This design was run with modified .lib files in place of the original ASAP7 PDK's. Gate delays, capacitances and power were changed (see the excerpt below), so these are not the results of the original ASAP7. The PDK's .lef, .gds and wire RC files are unchanged.

--- config.mk ---
export PLATFORM = asap7
export DESIGN_NAME = sum_display_driver
export DESIGN_NICKNAME = d
export VERILOG_FILES = /design/src/rtl/sum_display_driver.sv
export SDC_FILE = /design/constraint.sdc
export NUM_CORES = 1
export LEC_CHECK = 0
export CAP_MARGIN = 5
export CORE_MARGIN = 3
export CORE_UTILIZATION = 62
export CORNER = TC
export CTS_BUF_LIST = BUFx4_ASAP7_75t_R BUFx8_ASAP7_75t_R BUFx16f_ASAP7_75t_R
export CTS_CLUSTER_DIAMETER = 20
export DETAILED_ROUTE_END_ITERATION = 8
export DONT_BUFFER_PORTS = 1
export PLACE_DENSITY = 0.78
export SLEW_MARGIN = 10
export SYNTH_ARGS = -nofsm -noshare
export SYNTH_HDL_FRONTEND = slang
export SYNTH_SLANG_ARGS = --single-unit
export TC_NLDM_LIB_FILES = /design/modified/asap7sc7p5t_AO_RVT_TT_nldm_211120.lib /design/modified/asap7sc7p5t_INVBUF_RVT_TT_nldm_220122.lib /design/modified/asap7sc7p5t_OA_RVT_TT_nldm_211120.lib /design/modified/asap7sc7p5t_SIMPLE_RVT_TT_nldm_211120.lib /design/modified/asap7sc7p5t_SEQ_RVT_TT_nldm_220123.lib
--- constraint.sdc ---
# times in ps, capacitances in fF
create_clock -name clk -period 275 [get_ports clk]
set_input_delay 27.5 -clock clk [delete_from_list [all_inputs] [get_ports clk]]
set_output_delay 27.5 -clock clk [all_outputs]
set_load 2 [all_outputs]
--- src/rtl/sum_display_driver.sv ---
// Binary-to-BCD (iterative double dabble) and two-digit
// multiplexed 7-segment driver for the nibble-adder sum.
module sum_display_driver #(
    parameter int SUM_W       = 5,
    parameter int REFRESH_DIV = 1024
) (
    input  logic             clk,
    input  logic             rst_n,
    input  logic [SUM_W-1:0] sum_in,
    input  logic             sum_valid,
    output logic             busy,
    output logic [6:0]       seg,
    output logic [1:0]       dig_en
);

    localparam int SCR_W = SUM_W + 8;
    localparam int BC_W  = 3;
    localparam int CNT_W = (REFRESH_DIV > 2) ? $clog2(REFRESH_DIV) : 1;
    localparam int ONE_L = SUM_W;
    localparam int TEN_L = SUM_W + 4;

    typedef enum logic [1:0] {
        IDLE,
        SHIFT,
        LATCH
    } state_t;

    state_t           r_state;
    state_t           w_next;
    logic [SCR_W-1:0] r_scr;
    logic [SCR_W-1:0] w_scr_next;
    logic [SCR_W-1:0] w_adj;
    logic [BC_W-1:0]  r_bitcnt;
    logic [BC_W-1:0]  w_bitcnt_next;
    logic             w_latch;
    logic             r_busy;
    logic [3:0]       r_tens;
    logic [3:0]       r_ones;
    logic [CNT_W-1:0] r_cnt;
    logic [1:0]       r_dig_en;
    logic [3:0]       w_digit;
    logic [6:0]       w_seg;

    // Add-3 correction on each BCD nibble ahead of the shift
    always_comb begin
        w_adj = r_scr;
        if (r_scr[ONE_L +: 4] >= 4'd5)
            w_adj[ONE_L +: 4] = r_scr[ONE_L +: 4] + 4'd3;
        if (r_scr[TEN_L +: 4] >= 4'd5)
            w_adj[TEN_L +: 4] = r_scr[TEN_L +: 4] + 4'd3;
    end

    // Conversion FSM next-state and datapath control
    always_comb begin
        w_next        = r_state;
        w_scr_next    = r_scr;
        w_bitcnt_next = r_bitcnt;
        w_latch       = 1'b0;
        unique case (r_state)
            IDLE: begin
                if (sum_valid) begin
                    w_scr_next    = {8'd0, sum_in};
                    w_bitcnt_next = '0;
                    w_next        = SHIFT;
                end
            end
            SHIFT: begin
                w_scr_next    = w_adj << 1;
                w_bitcnt_next = r_bitcnt + 3'd1;
                if (r_bitcnt == BC_W'(SUM_W - 1))
                    w_next = LATCH;
            end
            LATCH: begin
                w_latch = 1'b1;
                w_next  = IDLE;
            end
            default: w_next = IDLE;
        endcase
    end

    // FSM state, scratch register and held display digits
    always_ff @(posedge clk or negedge rst_n) begin
        if (!rst_n) begin
            r_state  <= IDLE;
            r_scr    <= '0;
            r_bitcnt <= '0;
            r_busy   <= 1'b0;
            r_tens   <= 4'd0;
            r_ones   <= 4'd0;
        end else begin
            r_state  <= w_next;
            r_scr    <= w_scr_next;
            r_bitcnt <= w_bitcnt_next;
            r_busy   <= (w_next != IDLE);
            if (w_latch) begin
                r_tens <= r_scr[TEN_L +: 4];
                r_ones <= r_scr[ONE_L +: 4];
            end
        end
    end

    // Free-running refresh counter; digit select flips on wrap
    always_ff @(posedge clk or negedge rst_n) begin
        if (!rst_n) begin
            r_cnt    <= '0;
            r_dig_en <= 2'b01;
        end else if (r_cnt == CNT_W'(REFRESH_DIV - 1)) begin
            r_cnt    <= '0;
            r_dig_en <= ~r_dig_en;
        end else begin
            r_cnt <= r_cnt + 1'b1;
        end
    end

    // Segment decode with tens leading-zero blanking
    always_comb begin
        w_digit = r_dig_en[1] ? r_tens : r_ones;
        unique case (w_digit)
            4'd0:    w_seg = 7'h3F;
            4'd1:    w_seg = 7'h06;
            4'd2:    w_seg = 7'h5B;
            4'd3:    w_seg = 7'h4F;
            4'd4:    w_seg = 7'h66;
            4'd5:    w_seg = 7'h6D;
            4'd6:    w_seg = 7'h7D;
            4'd7:    w_seg = 7'h07;
            4'd8:    w_seg = 7'h7F;
            4'd9:    w_seg = 7'h6F;
            default: w_seg = 7'h00;
        endcase
        if (r_dig_en[1] && (r_tens == 4'd0))
            w_seg = 7'h00;
    end

    assign busy   = r_busy;
    assign seg    = w_seg;
    assign dig_en = r_dig_en;

endmodule

--- asap7_excerpts/config.mk ---
# Excerpt of asap7/config.mk
# A value set with ?= is a default, which the design's own settings replace.
export DONT_USE_CELLS          = *x1p*_ASAP7* *xp*_ASAP7*
export DONT_USE_CELLS          += SDF* ICG*
export MIN_ROUTING_LAYER       ?= M2
export MIN_CLK_ROUTING_LAYER   ?= M4
export MAX_ROUTING_LAYER       ?= M7
--- asap7_excerpts/tech.lef ---
# Excerpt of asap7/lef/asap7_tech_1x_201209.lef
LAYER M1
  TYPE ROUTING ;
  DIRECTION VERTICAL ;
  PITCH 0.036 ;
  WIDTH 0.018 ;
END M1
LAYER M2
  TYPE ROUTING ;
  DIRECTION HORIZONTAL ;
  WIDTH 0.018 ;
  PITCH 0.045 0.036 ;
END M2
LAYER M3
  TYPE ROUTING ;
  DIRECTION VERTICAL ;
  PITCH 0.036 ;
  WIDTH 0.018 ;
END M3
LAYER M4
  TYPE ROUTING ;
  DIRECTION HORIZONTAL ;
  PITCH 0.048 ;
  WIDTH 0.024 ;
END M4
LAYER M5
  TYPE ROUTING ;
  DIRECTION VERTICAL ;
  PITCH 0.048 ;
  WIDTH 0.024 ;
END M5
LAYER M6
  TYPE ROUTING ;
  DIRECTION HORIZONTAL ;
  PITCH 0.064 ;
  WIDTH 0.032 ;
END M6
LAYER M7
  TYPE ROUTING ;
  DIRECTION VERTICAL ;
  PITCH 0.064 ;
  WIDTH 0.032 ;
  TYPE ROUTING ;
  DIRECTION VERTICAL ;
END M7
# Excerpt of asap7/lef/asap7sc7p5t_28_R_1x_220121a.lef
SITE asap7sc7p5t
  CLASS CORE ;
  SIZE 0.054 BY 0.270 ;
END asap7sc7p5t
--- asap7_excerpts/setRC.tcl ---
# Excerpt of asap7/setRC.tcl
# kohm/um and fF/um, for estimates until the routed wires are extracted.
set_layer_rc -layer M2 -resistance 4.62311E-02 -capacitance 1.84542E-01
set_layer_rc -layer M3 -resistance 3.63251E-02 -capacitance 1.53955E-01
set_layer_rc -layer M4 -resistance 2.03083E-02 -capacitance 1.89434E-01
set_layer_rc -layer M5 -resistance 1.93005E-02 -capacitance 1.71593E-01
set_layer_rc -layer M6 -resistance 1.18619E-02 -capacitance 1.76146E-01
set_layer_rc -layer M7 -resistance 1.25311E-02 -capacitance 1.47030E-01
set_wire_rc -signal -resistance 3.23151E-02 -capacitance 1.73323E-01
set_wire_rc -clock -resistance 5.13971E-02 -capacitance 1.44549E-01
--- asap7_excerpts/modified/cells.lib ---
/* modified .lib (not the original values) */
/* Excerpt of the modified library that the flow read. It holds, for a selection of cell families,
   the type with the most total area after synthesis of the first run. Some cells of the worst setup
   path after layout of the first run are included. Some of that path's arcs have their delay table,
   with only the index points near the path's slews and loads. Of an arc's conditions, only those
   that set its delay on the path are kept. Further tables are examples, with their first few index
   points only. Units and nominal conditions, the same in each file, are given once. Everything else
   is left out. */
/* /design/modified/asap7sc7p5t_AO_RVT_TT_nldm_211120.lib (modified) */
library (asap7sc7p5t_AO_RVT_TT_nldm_211120) {
  delay_model : table_lookup;
  capacitive_load_unit (1,ff);
  leakage_power_unit : "1pW";
  time_unit : "1ps";
  voltage_unit : "1V";
  nom_voltage : 0.7;
  lu_table_template (delay_template_7x7_x1) {
    variable_1 : input_net_transition;
    variable_2 : total_output_net_capacitance;
  }
  power_lut_template (power_template_7x7_x1) {
    variable_1 : input_transition_time;
    variable_2 : total_output_net_capacitance;
  }
  cell (AO21x1_ASAP7_75t_R) {
    area : 0.08748;
    leakage_power () {
      value : 124.973;
    }
    pin (Y) {
      direction : output;
      function : "(A1 * A2) + (B)";
      internal_power () {
        related_pin : "B";
        when : "(!A1 * !A2)";
        rise_power (power_template_7x7_x1) {
          index_1 ("5, 10");
          index_2 ("0.72, 1.44");
          values ( \
            "0.0950077, 0.0988184", \
            "0.0910973, 0.0946928" \
          );
        }
      }
    }
    pin (A1) {
      direction : input;
      capacitance : 0.778435;
      rise_capacitance : 0.778435;
      fall_capacitance : 0.766471;
    }
    pin (A2) {
      direction : input;
      capacitance : 0.798028;
      rise_capacitance : 0.798028;
      fall_capacitance : 0.797454;
    }
    pin (B) {
      direction : input;
      capacitance : 0.799032;
      rise_capacitance : 0.790314;
      fall_capacitance : 0.799032;
    }
  }
  cell (AO21x2_ASAP7_75t_R) {
    area : 0.10206;
    pin (Y) {
      direction : output;
      function : "(A1 * A2) + (B)";
      timing () {
        related_pin : "B";
        timing_sense : positive_unate;
        timing_type : combinational;
        when : "(!A1 * A2)";
        cell_fall (delay_template_7x7_x1) {
          index_1 ("5, 10");
          index_2 ("2.88, 5.76");
          values ( \
            "32.3163, 38.7611", \
            "33.7259, 40.1686" \
          );
        }
      }
    }
    pin (A1) {
      direction : input;
      capacitance : 0.778875;
      rise_capacitance : 0.778875;
      fall_capacitance : 0.768272;
    }
    pin (A2) {
      direction : input;
      capacitance : 0.80052;
      rise_capacitance : 0.80052;
      fall_capacitance : 0.799957;
    }
    pin (B) {
      direction : input;
      capacitance : 0.801424;
      rise_capacitance : 0.791288;
      fall_capacitance : 0.801424;
    }
  }
  cell (AO32x1_ASAP7_75t_R) {
    area : 0.11664;
    pin (Y) {
      direction : output;
      function : "(A1 * A2 * A3) + (B1 * B2)";
      timing () {
        related_pin : "B1";
        timing_sense : positive_unate;
        timing_type : combinational;
        when : "(A1 * A2 * !A3 * B2)";
        cell_fall (delay_template_7x7_x1) {
          index_1 ("5, 10, 20");
          index_2 ("1.44, 2.88");
          values ( \
            "35.3373, 41.7448", \
            "37.0438, 43.341", \
            "40.2086, 46.6184" \
          );
        }
      }
    }
    pin (A1) {
      direction : input;
      capacitance : 0.703359;
      rise_capacitance : 0.697915;
      fall_capacitance : 0.703359;
    }
    pin (A2) {
      direction : input;
      capacitance : 0.583621;
      rise_capacitance : 0.583621;
      fall_capacitance : 0.578455;
    }
    pin (A3) {
      direction : input;
      capacitance : 0.651458;
      rise_capacitance : 0.651458;
      fall_capacitance : 0.645471;
    }
    pin (B1) {
      direction : input;
      capacitance : 0.620271;
      rise_capacitance : 0.620271;
      fall_capacitance : 0.620252;
    }
    pin (B2) {
      direction : input;
      capacitance : 0.561586;
      rise_capacitance : 0.561586;
      fall_capacitance : 0.553664;
    }
  }
}
/* /design/modified/asap7sc7p5t_INVBUF_RVT_TT_nldm_220122.lib (modified) */
library (asap7sc7p5t_INVBUF_RVT_TT_nldm_211120) {
  lu_table_template (delay_template_7x7_x1) {
    variable_1 : input_net_transition;
    variable_2 : total_output_net_capacitance;
  }
  cell (BUFx2_ASAP7_75t_R) {
    area : 0.0729;
    leakage_power () {
      value : 81.8556;
    }
    pin (Y) {
      direction : output;
      function : "A";
      timing () {
        related_pin : "A";
        timing_sense : positive_unate;
        timing_type : combinational;
        cell_rise (delay_template_7x7_x1) {
          index_1 ("5, 10, 20");
          index_2 ("1.44, 2.88");
          values ( \
            "13.3685, 15.9859", \
            "14.7718, 17.3342", \
            "17.322, 19.9017" \
          );
        }
      }
    }
    pin (A) {
      direction : input;
      capacitance : 0.571679;
      rise_capacitance : 0.571679;
      fall_capacitance : 0.571626;
    }
  }
  cell (INVx1_ASAP7_75t_R) {
    area : 0.04374;
    leakage_power () {
      value : 42.4618;
    }
    pin (Y) {
      direction : output;
      function : "!A";
      timing () {
        related_pin : "A";
        timing_sense : negative_unate;
        timing_type : combinational;
        cell_rise (delay_template_7x7_x1) {
          index_1 ("5, 10");
          index_2 ("0.72, 1.44, 2.88");
          values ( \
            "4.62779, 6.59364, 10.4356", \
            "5.82857, 7.78265, 11.5996" \
          );
        }
      }
    }
    pin (A) {
      direction : input;
      capacitance : 0.619928;
      rise_capacitance : 0.619928;
      fall_capacitance : 0.619647;
    }
  }
}
/* /design/modified/asap7sc7p5t_OA_RVT_TT_nldm_211120.lib (modified) */
library (asap7sc7p5t_OA_RVT_TT_nldm_211120) {
  lu_table_template (delay_template_7x7_x1) {
    variable_1 : input_net_transition;
    variable_2 : total_output_net_capacitance;
  }
  power_lut_template (power_template_7x7_x1) {
    variable_1 : input_transition_time;
    variable_2 : total_output_net_capacitance;
  }
  cell (OA21x2_ASAP7_75t_R) {
    area : 0.10206;
    leakage_power () {
      value : 213.386;
    }
    pin (Y) {
      direction : output;
      function : "(A1 * B) + (A2 * B)";
      timing () {
        related_pin : "A1";
        timing_sense : positive_unate;
        timing_type : combinational;
        cell_rise (delay_template_7x7_x1) {
          index_1 ("5, 10");
          index_2 ("1.44, 2.88, 5.76");
          values ( \
            "16.1969, 19.0288, 23.944", \
            "17.3647, 20.1947, 25.1038" \
          );
        }
      }
      internal_power () {
        related_pin : "B";
        when : "(!A1 * A2)";
        rise_power (power_template_7x7_x1) {
          index_1 ("5, 10");
          index_2 ("1.44, 2.88");
          values ( \
            "0.27976, 0.293279", \
            "0.273796, 0.286908" \
          );
        }
      }
    }
    pin (A1) {
      direction : input;
      capacitance : 0.52695;
      rise_capacitance : 0.519788;
      fall_capacitance : 0.52695;
    }
    pin (A2) {
      direction : input;
      capacitance : 0.555646;
      rise_capacitance : 0.554728;
      fall_capacitance : 0.555646;
    }
    pin (B) {
      direction : input;
      capacitance : 0.544021;
      rise_capacitance : 0.544021;
      fall_capacitance : 0.536855;
    }
  }
}
/* /design/modified/asap7sc7p5t_SIMPLE_RVT_TT_nldm_211120.lib (modified) */
library (asap7sc7p5t_SIMPLE_RVT_TT_nldm_211120) {
  lu_table_template (delay_template_7x7_x1) {
    variable_1 : input_net_transition;
    variable_2 : total_output_net_capacitance;
  }
  cell (AND2x2_ASAP7_75t_R) {
    area : 0.08748;
    leakage_power () {
      value : 121.327;
    }
    pin (Y) {
      direction : output;
      function : "(A * B)";
      timing () {
        related_pin : "B";
        timing_sense : positive_unate;
        timing_type : combinational;
        cell_fall (delay_template_7x7_x1) {
          index_1 ("10, 20, 40");
          index_2 ("1.44, 2.88");
          values ( \
            "16.9723, 19.5238", \
            "19.9854, 22.5204", \
            "25.2827, 27.9057" \
          );
        }
      }
    }
    pin (A) {
      direction : input;
      capacitance : 0.579991;
      rise_capacitance : 0.579991;
      fall_capacitance : 0.564124;
    }
    pin (B) {
      direction : input;
      capacitance : 0.631586;
      rise_capacitance : 0.63123;
      fall_capacitance : 0.631586;
    }
  }
  cell (NAND2x1_ASAP7_75t_R) {
    area : 0.08748;
    leakage_power () {
      value : 85.7614;
    }
    pin (Y) {
      direction : output;
      function : "(!A) + (!B)";
      timing () {
        related_pin : "A";
        timing_sense : negative_unate;
        timing_type : combinational;
        cell_rise (delay_template_7x7_x1) {
          index_1 ("5, 10");
          index_2 ("0.72, 1.44");
          values ( \
            "6.4338, 8.27161", \
            "7.49735, 9.39548" \
          );
        }
      }
    }
    pin (A) {
      direction : input;
      capacitance : 1.16842;
      rise_capacitance : 1.16842;
      fall_capacitance : 1.12569;
    }
    pin (B) {
      direction : input;
      capacitance : 1.16859;
      rise_capacitance : 1.16683;
      fall_capacitance : 1.16859;
    }
  }
  cell (NOR2x1_ASAP7_75t_R) {
    area : 0.08748;
    leakage_power () {
      value : 96.0135;
    }
    pin (Y) {
      direction : output;
      function : "(!A * !B)";
      timing () {
        related_pin : "A";
        timing_sense : negative_unate;
        timing_type : combinational;
        cell_rise (delay_template_7x7_x1) {
          index_1 ("5, 10");
          index_2 ("0.72, 1.44");
          values ( \
            "6.83716, 8.90402", \
            "7.94484, 10.028" \
          );
        }
      }
    }
    pin (A) {
      direction : input;
      capacitance : 0.981333;
      rise_capacitance : 0.944468;
      fall_capacitance : 0.981333;
    }
    pin (B) {
      direction : input;
      capacitance : 0.996836;
      rise_capacitance : 0.996836;
      fall_capacitance : 0.994416;
    }
  }
  cell (OR3x1_ASAP7_75t_R) {
    area : 0.08748;
    leakage_power () {
      value : 61.2476;
    }
    pin (Y) {
      direction : output;
      function : "(A) + (B) + (C)";
      timing () {
        related_pin : "A";
        timing_sense : positive_unate;
        timing_type : combinational;
        cell_fall (delay_template_7x7_x1) {
          index_1 ("20, 40");
          index_2 ("1.44, 2.88, 5.76");
          values ( \
            "29.5862, 34.8495, 44.0246", \
            "34.5286, 39.8488, 48.9991" \
          );
        }
      }
    }
    pin (A) {
      direction : input;
      capacitance : 0.644745;
      rise_capacitance : 0.644745;
      fall_capacitance : 0.642459;
    }
    pin (B) {
      direction : input;
      capacitance : 0.602838;
      rise_capacitance : 0.5905;
      fall_capacitance : 0.602838;
    }
    pin (C) {
      direction : input;
      capacitance : 0.603149;
      rise_capacitance : 0.589661;
      fall_capacitance : 0.603149;
    }
  }
  cell (TIEHIx1_ASAP7_75t_R) {
    area : 0.04374;
    leakage_power () {
      value : 0.491026;
    }
    pin (H) {
      direction : output;
      function : "1";
    }
  }
  cell (XOR2x2_ASAP7_75t_R) {
    area : 0.16038;
    leakage_power () {
      value : 246.474;
    }
    pin (Y) {
      direction : output;
      function : "(A * !B) + (!A * B)";
      timing () {
        related_pin : "A";
        timing_sense : positive_unate;
        timing_type : combinational;
        when : "!B";
        cell_rise (delay_template_7x7_x1) {
          index_1 ("5, 10");
          index_2 ("1.44, 2.88, 5.76");
          values ( \
            "24.4132, 28.5535, 35.6494", \
            "25.6916, 29.8292, 36.9249" \
          );
        }
      }
    }
    pin (A) {
      direction : input;
      capacitance : 1.15105;
      rise_capacitance : 1.04893;
      fall_capacitance : 1.15105;
    }
    pin (B) {
      direction : input;
      capacitance : 1.21504;
      rise_capacitance : 1.21504;
      fall_capacitance : 1.20542;
    }
  }
}
/* /design/modified/asap7sc7p5t_SEQ_RVT_TT_nldm_220123.lib (modified) */
library (asap7sc7p5t_SEQ_RVT_TT_nldm_220123) {
  lu_table_template (delay_template_7x7) {
    variable_1 : input_net_transition;
    variable_2 : total_output_net_capacitance;
  }
  power_lut_template (passive_power_template_7x1) {
    variable_1 : input_transition_time;
  }
  cell (DFFASRHQNx1_ASAP7_75t_R) {
    area : 0.37908;
    leakage_power () {
      value : 167.362;
    }
    pin (QN) {
      direction : output;
      function : "IQN";
      timing () {
        related_pin : "CLK";
        timing_sense : non_unate;
        timing_type : rising_edge;
        cell_fall (delay_template_7x7) {
          index_1 ("5, 10, 20, 40");
          index_2 ("2.88, 5.76, 11.52");
          values ( \
            "46.3791, 55.6453, 70.5594", \
            "47.5723, 56.8384, 71.7559", \
            "49.8913, 59.159, 74.0777", \
            "53.802, 63.0725, 78.0017" \
          );
        }
      }
    }
    pin (CLK) {
      direction : input;
      capacitance : 0.50456;
      rise_capacitance : 0.50456;
      fall_capacitance : 0.502595;
      internal_power () {
        when : "(!D * !RESETN * !SETN * !QN)";
        rise_power (passive_power_template_7x1) {
          index_1 ("5, 10, 20");
          values ( \
            "0.403191, 0.398803, 0.391434" \
          );
        }
      }
    }
    pin (D) {
      direction : input;
      capacitance : 0.61223;
      rise_capacitance : 0.61223;
      fall_capacitance : 0.609043;
    }
    pin (RESETN) {
      direction : input;
      capacitance : 0.806371;
      rise_capacitance : 0.806371;
      fall_capacitance : 0.803683;
    }
    pin (SETN) {
      direction : input;
      capacitance : 1.1766;
      rise_capacitance : 1.17419;
      fall_capacitance : 1.1766;
    }
    ff (IQN,IQNN) {
      clear : "!SETN";
      clocked_on : "CLK";
      next_state : "!D";
      preset : "!RESETN";
    }
  }
}
Results with the modified .lib:
Yosys cells after proc, flatten, opt, wreduce, memory -nomap -nowiden
Memory sizes are Yosys's and may differ from the RTL's. Cells that the tools add are included.

Input bits: 8. Memory bits (read-only): 112. Register bits: 39. Memories: 1.

Memory list: (name not given) (depth 16, width 7, rd ports 1, clocked after Yosys merged registers in 0, wr ports 0, line 118) `unique case (w_digit)`.

Bitwise logic cells: 1. Reduce and logical (&&, ||, !) cells: 6. Order comparisons: 2. Equal/unequal tests: 5. Multiplexer cells: 13. Add/subtract/negate cells: 4.

Operators by type and width (count): $pmux W13 S2 (1); $mux W13 (1); $add A10 B1 Y10 const B (1); $eq A10 B10 Y1 const B (1); $mux W10 (1); $ge A4 B3 Y1 const B (2); $mux W4 (2); $mux W7 (1); $mux W3 (2); $pmux W3 S2 (1); $add A4 B2 Y4 const B (1); $logic_not A4 Y1 (1); $mux W2 (2); $pmux W2 S2 (1); $reduce_bool A2 Y1 (2); $add A3 B1 Y3 const B (1); $add A3 B2 Y3 const B (1); $eq A3 B3 Y1 const B (1); $eq A2 B1 Y1 const B (1); $eq A2 B2 Y1 const B (1); $logic_not A2 Y1 (1); $ne A2 B2 Y1 const B (1); $not A2 Y2 (1); $reduce_and A2 Y1 (1); 2 further kinds (2).

Depth between registers and ports, before layout
Gate-level depths: netlist of the first run.

Depth after elaboration: 4. Depth in mapped cells: 7. Gate-level depth less buffers: 5.

Worst setup path before layout of the first run
OpenSTA, ideal clock, no wires.

Path kind: register to register. Start point: register r_cnt[1]. End point: register r_dig_en[1], in the netlist dig_en[1]. Setup time: 19.4 ps. Setup slack: 38.1 ps. Cell stages (with the launch flop): 6. Data required time: 255.6 ps. Arrival time: 217.5 ps. Period minus slack after synthesis: 236.9 ps. Cell sequence: DFFASRHQNx1 OR5x1 OR3x1 OR3x1 OR2x2 XNOR2x1.

Longest elaborated chain between the ends: 1.

Ends and longest elaborated chain: start, declared (line 39) `logic [CNT_W-1:0] r_cnt;`; start signal, assigned (line 111) `r_cnt <= r_cnt + 1'b1;`; $eq A10 B10 Y1 (line 107) `end else if (r_cnt == CNT_W'(REFRESH_DIV - 1)) begin`; end signal, assigned (line 109) `r_dig_en <= ~r_dig_en;`; end, declared (line 40) `logic [1:0] r_dig_en;`.

No other way between the ends. A chain may end at the register's enable or synchronous reset.

Worst setup path in the final report of the first run
Start point: register r_dig_en[1], in the netlist dig_en[1]. End point: output port seg[3].

Longest elaborated chain between the ends: 3. Elaborated cells on any way between the ends: 4.

Ends and longest elaborated chain: $mux W4 (line 117) `w_digit = r_dig_en[1] ? r_tens : r_ones;`; $mem_v2 Z16 W7; $mux W7 (*) (line 131) `if (r_dig_en[1] && (r_tens == 4'd0))`; end, declared (line 12) `output logic [6:0] seg,`.

Every way passes the cells marked *; elsewhere a longest branch is shown, timed or not.

Use of the excerpt's cells after synthesis of the first run
Cells by type: DFFASRHQNx1 (count 39, area 14.784 sq um); AO21x1 (count 23, area 2.012 sq um); OA21x2 (count 15, area 1.531 sq um); NAND2x1 (count 15, area 1.312 sq um); AND2x2 (count 12, area 1.050 sq um); BUFx2 (count 11, area 0.802 sq um); XOR2x2 (count 5, area 0.802 sq um); INVx1 (count 16, area 0.700 sq um); NOR2x1 (count 8, area 0.700 sq um); AO32x1 (count 3, area 0.350 sq um); OR3x1 (count 4, area 0.350 sq um); TIEHIx1 (count 1, area 0.044 sq um); other types (14) (count 48, area 5.570 sq um); all cells (count 200, area 30.006 sq um).

Worst setup path after layout of the first run, arc by arc
Extracted parasitics: loads include the wires, and delays are computed at the effective capacitance, not at the whole load.

Path kind: register to output. Launch clock arrival: 42.1 ps.

Arc by arc: DFFASRHQNx1 (pins CLK to QN, transitions rise to fall, input wire delay 0.0 ps, slew at the input 16.7 ps, fanout 5, load 4.51 fF, arc delay 54.2 ps, arrival at the output 96.3 ps); AND2x2 (pins B to Y, transitions fall to fall, input wire delay 0.3 ps, slew at the input 35.3 ps, fanout 1, load 0.85 fF, arc delay 23.0 ps, arrival at the output 119.6 ps); AO21x2 (pins B to Y, transitions fall to fall, input wire delay 0.0 ps, slew at the input 7.0 ps, fanout 4, load 4.12 fF, arc delay 35.5 ps, arrival at the output 155.1 ps); OR3x1 (pins A to Y, transitions fall to fall, input wire delay 0.2 ps, slew at the input 23.6 ps, fanout 2, load 1.78 fF, arc delay 31.6 ps, arrival at the output 187.0 ps); AND2x2 (pins B to Y, transitions fall to fall, input wire delay 0.3 ps, slew at the input 17.5 ps, fanout 1, load 0.72 fF, arc delay 18.0 ps, arrival at the output 205.2 ps); AO32x1 (pins B1 to Y, transitions fall to fall, input wire delay 0.1 ps, slew at the input 6.2 ps, fanout 1, load 2.26 fF, arc delay 39.2 ps, arrival at the output 244.5 ps).

Arrival time: 244.9 ps. Data required time: 247.5 ps. Setup slack: 2.6 ps.

Results with the modified .lib:
==> flow_summary.json, run 1 <==
{
  "worstPathMaxFanout": 5,
  "place_area_um2": 32.7,
  "htree_levels": 2,
  "async_reset_ff_frac": 1.00,
  "grtUsagem3": 0.0709,
  "grt_pass1_wl_um": 828,
  "synth_top_cell_area_share": 0.493,
  "die_x_um": 13.0,
  "fp.dieH_um": 13.0,
  "tritoncts": "done",
  "via_per_inst": 6.75,
  "p_int_uw": 668,
  "setup_viol": 0,
  "slew_headroom": 0.543,
  "status": "complete, no violations",
  "ir_drop_uv": 5720,
  "p_leak_uw": 0.0184,
  "synthCells": 200,
  "io_buffers": 0,
  "antenna_left": 0,
  "drc": 0,
  "yosysWarnings": 1,
  "maxCapViolCount": 0,
  "drtIter0Drc": 78,
  "start_kind": "flip-flop",
  "post-dp-hpwl_um": 380,
  "finalHoldViolCount": 0,
  "diodes": 0,
  "wl_um": 507,
  "min_path_type": "in2reg",
  "pwr-share-clk": 0.128,
  "cts_buffer_depth": 2,
  "fp.coreArea_um2": 44.8,
  "rsz0062_at_grt": "yes",
  "cp.arrival_ps": 245,
  "cp.required_ps": 248,
  "grt_max_degree": 40,
  "die_area_um2": 168,
  "grt_overflow": 0,
  "syn_to_final_growth_pct": 13.9,
  "io_pins": 18,
  "fin_crit_sh": 0.990,
  "p_sw_frac": 0.339,
  "dp_slack_ps": 29.5,
  "power_density_nw_per_um2": 29600,
  "setup_ws_ps": 2.65,
  "nNetsFinal": 252,
  "syn_area_um2": 30.0,
  "cts_sinks": 39,
  "crit_type": "reg2out",
  "rows": 24,
  "seqPwrFrac": 0.401,
  "wire_per_inst_um": 1.73,
  "final_area_um2": 34.2,
  "switchingPower_uw": 343,
  "synth.distinct_cells": 26,
  "finClkSkew_ps": 2.86,
  "synth_seq_area_share": 0.493,
  "cts_root_buffer": "BUFx4",
  "track_usage": 0.0375,
  "vias": 1979,
  "grtUsagem4": 0.0145,
  "synth_top_cells_by_area": "DFFASRHQNx1 (49%), AO21x1 (6.7%), OA21x2 (5.1%)",
  "grt-busiest-layer": "M2",
  "syn_avg_cell_area_um2": 0.150,
  "cts-buffers-inserted": 5,
  "grt_use_m2": 0.0787,
  "synth-main-ff-cell": "DFFASRHQNx1",
  "ys_ff_latch": 39,
  "clock_latency_ps": 43,
  "worstMarginPinSlew_ps": 146,
  "drive_gt1_frac": 0.253,
  "grt_pass1_vias": 1764,
  "maxSlewViolCount": 0,
  "combinationalPowerShare": 0.470,
  "end_kind": "output port",
  "clk_pin_slew_ps": 17,
  "fmax_mhz": 3670,
  "final_cell_mix": "DFFASRHQNx1 (39), TIEHIx1 (39), AO21x1 (21), INVx1 (16)",
  "finalWeightedCongestion": 0.600,
  "n_fill_cell": 225,
  "drt_pass1_iterations": 4,
  "initial_core_util": 0.670,
  "period_minus_slack_ps": 272,
  "synth_top_area_cell": "DFFASRHQNx1"
}
[cells by family (layout without fill, tap and decap cells)]
group / after synthesis / after routing / share of synthesized area
compound gates: 66 / 66 / 0.236
simple gates: 57 / 57 / 0.169
flops: 39 / 39 / 0.493
buf+inv: 28 / 35 / 0.0520
xor+xnor: 9 / 9 / 0.0491
other cells: 1 / 39 / 0.00146
[cells in the mapped netlist, types with 2 or more instances]
cell type and count:
AND2x2 12, AOI21x1 6, OA21x2 15, OAI21x1 5, INVx1 16, OAI22x1 5
AOI22x1 4, DFFASRHQNx1 39, XOR2x2 5, BUFx2 11, NAND2x1 15, AND3x1 11
OR3x1 4, AND4x1 2, AO32x1 3, NOR2x1 8, AO21x1 23, XNOR2x2 2
OA211x2 4, XNOR2x1 2, OR2x2 3
[per-stage QoR]
step / std cells / util / setup TNS, ps / hold WS (ps) / total power [uW]
finish: 293 / 0.763 / 0 / 8.26 / 1010
global route: 293 / 0.763 / -8.13 / 7.61 / 1040
CTS: 292 / 0.760 / 0 / 7.36 / 1000
detailed placement: 280 / 0.730 / 0 / 15.7 / 866
global placement: 280 / 0.730 / 0 / 15.6 / 854
floorplan: 238 / - / 0 / 9.10 / 835
[power groups by stage]
stage               sequential [uW]  combinational, uW  clock (uW)
finish                          406                476         130
global route                    411                495         137
CTS                             405                469         130
detailed placement              411                455           0
global placement                408                446           0
floorplan                       391                444           0
[worst max-delay path, stage by stage, from the launching register on]
cell	delay (ps)
DFFASRHQNx1	54
AND2x2	23
AO21x2	36
OR3x1	32
AND2x2	18
AO32x1	39
[layer usage]
metal	wire length, um	up-vias
M1	-	727
M2	179	1088
M3	245	142
M4	49	22
M5	32	0
M6	0	0
M7	0	-
[timing repair]
action | in CTS | in global routing
endpoints found under the hold margin | 40 | 0
setup buffers | 2 | 1
setup endpoints to repair | 3 | 3
gates resized for setup | 3 | 1
hold buffers | 2 | 0
pin swaps | 1 | 0
[worst paths after layout]
path,startpoint,cells after the start,end,slack [ps]
min in group asynchronous,rst_n,1,r_scr[10]$_DFFE_PN0P_,12
max reg2reg,r_cnt[1]$_DFF_PN0_,5,dig_en[1]$_DFFE_PN0P_,31
min reg2reg,r_cnt[0]$_DFF_PN0_,0,r_cnt[0]$_DFF_PN0_,42
min,sum_valid,3,r_scr[1]$_DFFE_PN0P_,8
max,dig_en[1]$_DFFE_PN0P_,5,seg[3],3
max in group asynchronous,rst_n,1,dig_en[0]$_DFFE_PN1P_,207
[cell type report]
cell class	instances	area, um2	area share
Tie cell	39	1.71	0.0499
Timing Repair Buffer	10	0.904	0.0265
Tap cell	48	1.40	0.0410
Inverter	17	0.773	0.0226
Multi-Input combinational cell	132	13.6	0.399
Sequential cell	39	14.8	0.433
Clock buffer	8	0.962	0.0282
[state kept, by name, indices dropped and copies added, names as in the netlist]
name      count
r_scr        13
r_state       2
r_ones        4
r_bitcnt      3
r_tens        4
dig_en        2
r_cnt        10
busy          1
(Power assumes the default switching activity.)
==> inputs of run 2 (changes only) <==
--- a/config.mk
+++ b/config.mk
@@ -6,6 +6,7 @@
 export NUM_CORES = 1
 export LEC_CHECK = 0
 export CAP_MARGIN = 5
+export CORE_ASPECT_RATIO = 0.5
 export CORE_MARGIN = 3
 export CORE_UTILIZATION = 62
 export CORNER = TC
@@ -19,3 +20,4 @@
 export SYNTH_HDL_FRONTEND = slang
 export SYNTH_SLANG_ARGS = --single-unit
 export TC_NLDM_LIB_FILES = /design/modified/asap7sc7p5t_AO_RVT_TT_nldm_211120.lib /design/modified/asap7sc7p5t_INVBUF_RVT_TT_nldm_220122.lib /design/modified/asap7sc7p5t_OA_RVT_TT_nldm_211120.lib /design/modified/asap7sc7p5t_SIMPLE_RVT_TT_nldm_211120.lib /design/modified/asap7sc7p5t_SEQ_RVT_TT_nldm_220123.lib
+export TNS_END_PERCENT = 1
Results with the modified .lib:
==> run 2 against run 1 <==
Compared with the run above:
- the flow now finishes with violations (negative setup slack)
- largest cell class unchanged
- critical path depth did not move
- cell count fell by 5.5%
- register-to-register slack barely moved
==> flow_summary.json, run 2 (same netlist as run 1, synthesis figures left out) <==
{
  "status": "finished, violations left",
  "violations": "negative setup slack",
  "drc": 0,
  "fp.dieH_um": 10.9,
  "worstPathMaxFanout": 5,
  "grt_pass1_vias": 1780,
  "tritoncts": "done",
  "finalWeightedCongestion": 0.527,
  "crit_top_cell": "AND2x2",
  "cp_top_family": "compound AO/OA/AOI/OAI gates",
  "die_x_um": 15.8,
  "maxCapViolCount": 0,
  "drtIter0Drc": 73,
  "setup_ws_ps": -0.832,
  "drt_pass1_iterations": 4,
  "syn_to_final_growth_pct": 12.0,
  "rows": 17,
  "period_minus_slack_ps": 276,
  "maxSlewViolCount": 0,
  "m4_length_um": 64,
  "top_regs": "r_scr (13), r_cnt (10)",
  "antenna_left": 0,
  "io_pins": 18,
  "cp_slowest_cell": "DFFASRHQNx1",
  "crit_chain": "AND2x2 > AO21x2 > OR3x1 > AND2x2 > AO32x1",
  "p_sw_frac": 0.343,
  "initial_core_util": 0.669,
  "cts_root_buffer": "BUFx4",
  "wl_um": 524,
  "htree_levels": 2,
  "start_kind": "flip-flop",
  "p_leak_uw": 0.0184,
  "combinationalPowerShare": 0.459,
  "io_buffers": 0,
  "cpPeakStageDelay_ps": 55,
  "cts-buffers-inserted": 5,
  "nNetsFinal": 250,
  "postLayoutCoreUtil": 0.749,
  "vias": 1939,
  "clk_pin_slew_ps": 21,
  "switchingPower_uw": 345,
  "cp.arrival_ps": 248,
  "regMostFlops": "r_scr",
  "crit_type": "reg2out",
  "seqPwrFrac": 0.408,
  "end_kind": "output port",
  "min_path_type": "in2reg",
  "wl_m3_um": 246,
  "wire_per_inst_um": 1.89,
  "finClkSkew_ps": 2.76,
  "fin_crit_sh": 1.00,
  "slew_headroom": 0.511,
  "m2Wirelength_um": 201,
  "worstMarginPinSlew_ps": 157,
  "cts_sinks": 39,
  "finalHoldViolCount": 0,
  "rsz0062_at_grt": "yes",
  "post-dp-hpwl_um": 395,
  "cp_num_buf_inv": 0,
  "via_per_inst": 7.00,
  "dp_slack_ps": 30.1,
  "grt_overflow": 0,
  "fmax_mhz": 3630,
  "drive_gt1_frac": 0.251,
  "grt_max_degree": 40,
  "die_area_um2": 173,
  "pwr-share-clk": 0.134,
  "cp.required_ps": 248,
  "cts_buffer_depth": 2,
  "p_int_uw": 660,
  "setup_viol": 1,
  "power_density_nw_per_um2": 29900,
  "largest_reg_flops": 13,
  "fp.coreArea_um2": 44.9,
  "track_usage": 0.0379,
  "final_cell_mix": "DFFASRHQNx1 (39), TIEHIx1 (39), AO21x1 (21), INVx1 (16)",
  "clock_latency_ps": 44,
  "grt_pass1_wl_um": 870,
  "ir_drop_uv": 11400,
  "diodes": 0
}
==> run 2: metal layers <==
metal | up-vias | track usage | share of wire
M4 | 18 | 0.0202 | 0.12
M3 | 120 | 0.0697 | 0.47
M2 | 1077 | 0.0860 | 0.38
M5 | 0 | 0.00942 | 0.021
M6 | 0 | 0 | 0
M1 | 724 | - | -
M7 | - | 0 | 0
==> run 2: worst min-delay path: stages <==
cell,delay [ps]
NAND2x1,9
OAI22x1,13
AOI22x1,12
==> run 2: power by group through the flow <==
stage          Clock, uW  Combinational [uW]  Sequential (uW)
3_3_place_gp           0                 444              414
2_1_floorplan          0                 444              391
3_5_place_dp           0                 449              416
4_1_cts              136                 462              409
5_1_grt              142                 484              414
6_report             134                 461              410
==> run 2: repair_timing <==
item	4_1_cts	5_1_grt
endpoints found under the setup margin	5	3
pin swaps	1	3
hold buffers	2	0
gates resized for setup	4	1
setup buffers	1	0
endpoints found under the hold margin	40	0
==> run 2: layout make-up <==
type,instances,area [um2]
flip-flops and latches,39,14.8
multi-input cells,132,13.7
fillers,224,11.2
tie cells,39,1.71
well taps,34,0.991
clock buffers,6,0.831
inverters,17,0.773
repair buffers,8,0.729
clock inverters,2,0.146
==> run 2: path summary, 6_finish.rpt <==
| kind | to | slack (ps) | startpoint | cells past startpoint |
|---|---|---|---|---|
| max in group asynchronous | dig_en[0]$_DFFE_PN1P_ | 218 | rst_n | 1 |
| min in group asynchronous | r_cnt[5]$_DFF_PN0_ | 10 | rst_n | 1 |
| hold reg to reg | r_scr[5]$_DFFE_PN0P_ | 41 | r_scr[4]$_DFFE_PN0P_ | 1 |
| setup / recovery | seg[3] | -0.8 | dig_en[1]$_DFFE_PN0P_ | 5 |
| setup reg to reg | dig_en[0]$_DFFE_PN1P_ | 32 | r_cnt[1]$_DFF_PN0_ | 5 |
| hold / removal | r_scr[1]$_DFFE_PN0P_ | 8 | sum_valid | 3 |
==> run 2: stage by stage <==
stage / instances / setup TNS (ps) / hold slack, ps / total power (uW) / area [um2]
after floorplan: 238 / 0 / 9.10 / 835 / 31.7
after global placement: 266 / 0 / 15.3 / 859 / 32.3
after detailed placement: 266 / 0 / 15.6 / 864 / 32.3
after CTS: 277 / -2.14 / 5.76 / 1010 / 33.6
after global routing: 277 / -19.1 / 7.90 / 1040 / 33.6
final: 277 / -0.832 / 7.64 / 1010 / 33.6
==> inputs of run 3 (changes only) <==
--- a/config.mk
+++ b/config.mk
@@ -5,16 +5,17 @@
 export SDC_FILE = /design/constraint.sdc
 export NUM_CORES = 1
 export LEC_CHECK = 0
+export ABC_AREA = 1
 export CAP_MARGIN = 5
 export CORE_ASPECT_RATIO = 0.5
 export CORE_MARGIN = 3
-export CORE_UTILIZATION = 62
+export CORE_UTILIZATION = 63
 export CORNER = TC
 export CTS_BUF_LIST = BUFx4_ASAP7_75t_R BUFx8_ASAP7_75t_R BUFx16f_ASAP7_75t_R
 export CTS_CLUSTER_DIAMETER = 20
 export DETAILED_ROUTE_END_ITERATION = 8
 export DONT_BUFFER_PORTS = 1
-export PLACE_DENSITY = 0.78
+export PLACE_DENSITY = 0.79
 export SLEW_MARGIN = 10
 export SYNTH_ARGS = -nofsm -noshare
 export SYNTH_HDL_FRONTEND = slang
Results with the modified .lib:
==> run 3 against run 2 <==
Compared with the run above:
- critical path depth up 1
- largest cell class is now multi-input combinational cells
- the flow now finishes without violations
- clock power down 13%
- routed wire length down 1.9%
==> flow_summary.json, run 3 <==
{
  "worstPathMaxFanout": 10,
  "crit_chain": "INVx11 > NAND2x2 > NAND2x2 > OAI21x1 > NAND2x2 > OAI21x1",
  "cts-buffers-inserted": 5,
  "tritoncts": "done",
  "rows": 18,
  "cts_sinks": 39,
  "n_fill_cell": 246,
  "clk_pin_slew_ps": 20,
  "synth_comb_area_leader": "simple AND/OR/NAND/NOR gates",
  "grt_overflow": 0,
  "ir_drop_uv": 8190,
  "worstMarginPinSlew_ps": 153,
  "syn_area_um2": 34.1,
  "synth.distinct_cells": 23,
  "grt_pass1_vias": 1853,
  "syn_avg_cell_area_um2": 0.134,
  "fp.dieH_um": 11.2,
  "finalHoldViolCount": 0,
  "fp.coreArea_um2": 50.4,
  "drt_pass1_iterations": 2,
  "cts_resized": 0,
  "synth_top_area_cell": "DFFASRHQNx1",
  "cpPeakStageDelay_ps": 89,
  "io_buffers": 0,
  "synth_top_cells_by_area": "DFFASRHQNx1 (43%), NAND2x1 (20%), OAI21x1 (7.5%)",
  "maxCapViolCount": 0,
  "cp_slowest_cell": "DFFASRHQNx1",
  "cts_root_buffer": "BUFx4",
  "antenna_left": 0,
  "cp.required_ps": 248,
  "cts_setup_buffers": 0,
  "synth-main-ff-cell": "DFFASRHQNx1",
  "ys_ff_latch": 39,
  "regMostFlops": "r_scr",
  "setup_viol": 0,
  "end_kind": "output port",
  "synth.most_common_cell": "NAND2x1",
  "drive_gt1_frac": 0.144,
  "slew_headroom": 0.521,
  "async_reset_ff_frac": 1.00,
  "largest_reg_flops": 13,
  "grt_pass1_wl_um": 868,
  "top_regs": "r_scr (13), r_cnt (10)",
  "status": "complete, no violations",
  "clock_latency_ps": 44,
  "syn_to_final_growth_pct": 10.6,
  "final_cell_mix": "NAND2x1 (78), INVx1 (43), DFFASRHQNx1 (39), TIEHIx1 (39)",
  "initial_core_util": 0.677,
  "fin_crit_sh": 0.912,
  "crit_type": "reg2out",
  "cp.arrival_ps": 223,
  "final_common_cell": "NAND2x1",
  "crit_top_cell": "NAND2x2",
  "rsz0062_at_grt": "no",
  "wl_um": 514,
  "vias": 2042,
  "setup_ws_ps": 24.3,
  "dp_slack_ps": 70.4,
  "drc": 0,
  "htree_levels": 2,
  "wire_per_inst_um": 1.51,
  "yosys.area_share.simple": 0.338,
  "yosysWarnings": 1,
  "synthCells": 255,
  "post-dp-hpwl_um": 395,
  "start_kind": "flip-flop",
  "synth_seq_area_share": 0.433,
  "die_area_um2": 184,
  "finalWeightedCongestion": 0.494,
  "via_per_inst": 5.99,
  "m4_length_um": 55,
  "diodes": 0,
  "postCtsHoldBufs": 10,
  "drtIter0Drc": 32,
  "io_pins": 18,
  "synth_xor_area_frac": 0.0235,
  "synth_compound_area_frac": 0.122,
  "finClkSkew_ps": 3.20,
  "synth_top_cells_by_count": "NAND2x1 (78), INVx1 (43), DFFASRHQNx1 (39)",
  "p_leak_uw": 0.0208,
  "power_density_nw_per_um2": 25000,
  "synthAdderAreaFrac": 0,
  "synth_top_cell_area_share": 0.433,
  "maxSlewViolCount": 0,
  "fin_setup_tns_ps": 0,
  "period_minus_slack_ps": 251,
  "die_x_um": 16.4,
  "min_path_type": "in2reg",
  "nNetsFinal": 312,
  "fmax_mhz": 3990,
  "track_usage": 0.0359,
  "cts_buffer_depth": 2,
  "m2Wirelength_um": 208,
  "grt_max_degree": 40,
  "wl_m3_um": 243
}
[run 3: cell count changes in the layout (fill, tap and decap cells not counted), moves of 8 or more]
| cell | delta |
|---|---|
| INVx1 | +27 |
| BUFx2 | +8 |
| AO21x1 | -17 |
| OAI21x1 | +17 |
| NOR2x1 | +14 |
| AND3x1 | -8 |
| NAND2x1 | +63 |
[run 3: final timing paths]
path                                       start                    end  slack (ps)  depth (start not counted)
min in group asynchronous                  rst_n     r_cnt[9]$_DFF_PN0_          12                          1
min reg2reg                   r_cnt[0]$_DFF_PN0_     r_cnt[0]$_DFF_PN0_          37                          0
max in group asynchronous                  rst_n  dig_en[0]$_DFFE_PN1P_         217                          1
min                                    sum_in[0]   r_scr[0]$_DFFE_PN0P_           9                          4
max                        dig_en[1]$_DFFE_PN0P_                 seg[3]          24                          6
max reg2reg                 r_state[1]$_DFF_PN0_   r_scr[5]$_DFFE_PN0P_          81                          3
[run 3: final cells by class]
cell class                      count  area, um2  share of cell area
Multi-Input combinational cell    164       16.5               0.437
Sequential cell                    39       14.8               0.392
Inverter                           45       2.13              0.0564
Tie cell                           39       1.71              0.0452
Tap cell                           36       1.05              0.0278
Timing Repair Buffer               10      0.729              0.0193
Clock buffer                        6      0.685              0.0182
Clock inverter                      2      0.146             0.00387
[run 3: cell families (layout without fill, tap and decap cells)]
family          Yosys count  count (layout)
other cells               1              39
compound gates           37              37
xor+xnor                  5               5
buf+inv                  51              63
flops                    39              39
simple gates            122             122
[run 3: critical path, delay by kind of cell, from the launching register on]
kind            cells  cell delay, ps
compound gates      2              37
buf+inv             1              15
simple gates        3              35
flops               1              89
[run 3: per-stage QoR]
| stage | hold slack, ps | utilization | instance area (um2) | std cells | total power (uW) |
|---|---|---|---|---|---|
| floorplan | 9.10 | - | 35.8 | 293 | 800 |
| global placement | 15.3 | 0.718 | 36.2 | 323 | 819 |
| detailed placement | 15.9 | 0.718 | 36.2 | 323 | 828 |
| CTS | 8.00 | 0.749 | 37.7 | 341 | 948 |
| global route | 8.86 | 0.749 | 37.7 | 341 | 980 |
| finish | 9.11 | 0.749 | 37.7 | 341 | 943 |
[run 3: metal layers]
metal | global-route usage | up-vias | part of all wire
M7 | 0 | - | 0
M6 | 0 | 0 | 0
M5 | 0.00577 | 0 | 0.014
M4 | 0.0216 | 13 | 0.11
M3 | 0.0658 | 77 | 0.47
M2 | 0.0817 | 1130 | 0.40
M1 | - | 822 | -
[run 3: power by group]
group	leakage [uW]	switching, uW	internal [uW]	total [uW]
clock	0.000629	58.7	57.9	117
sequential	0.00373	55.0	328	383
combinational	0.0164	268	176	444
total	0.0208	381	562	943
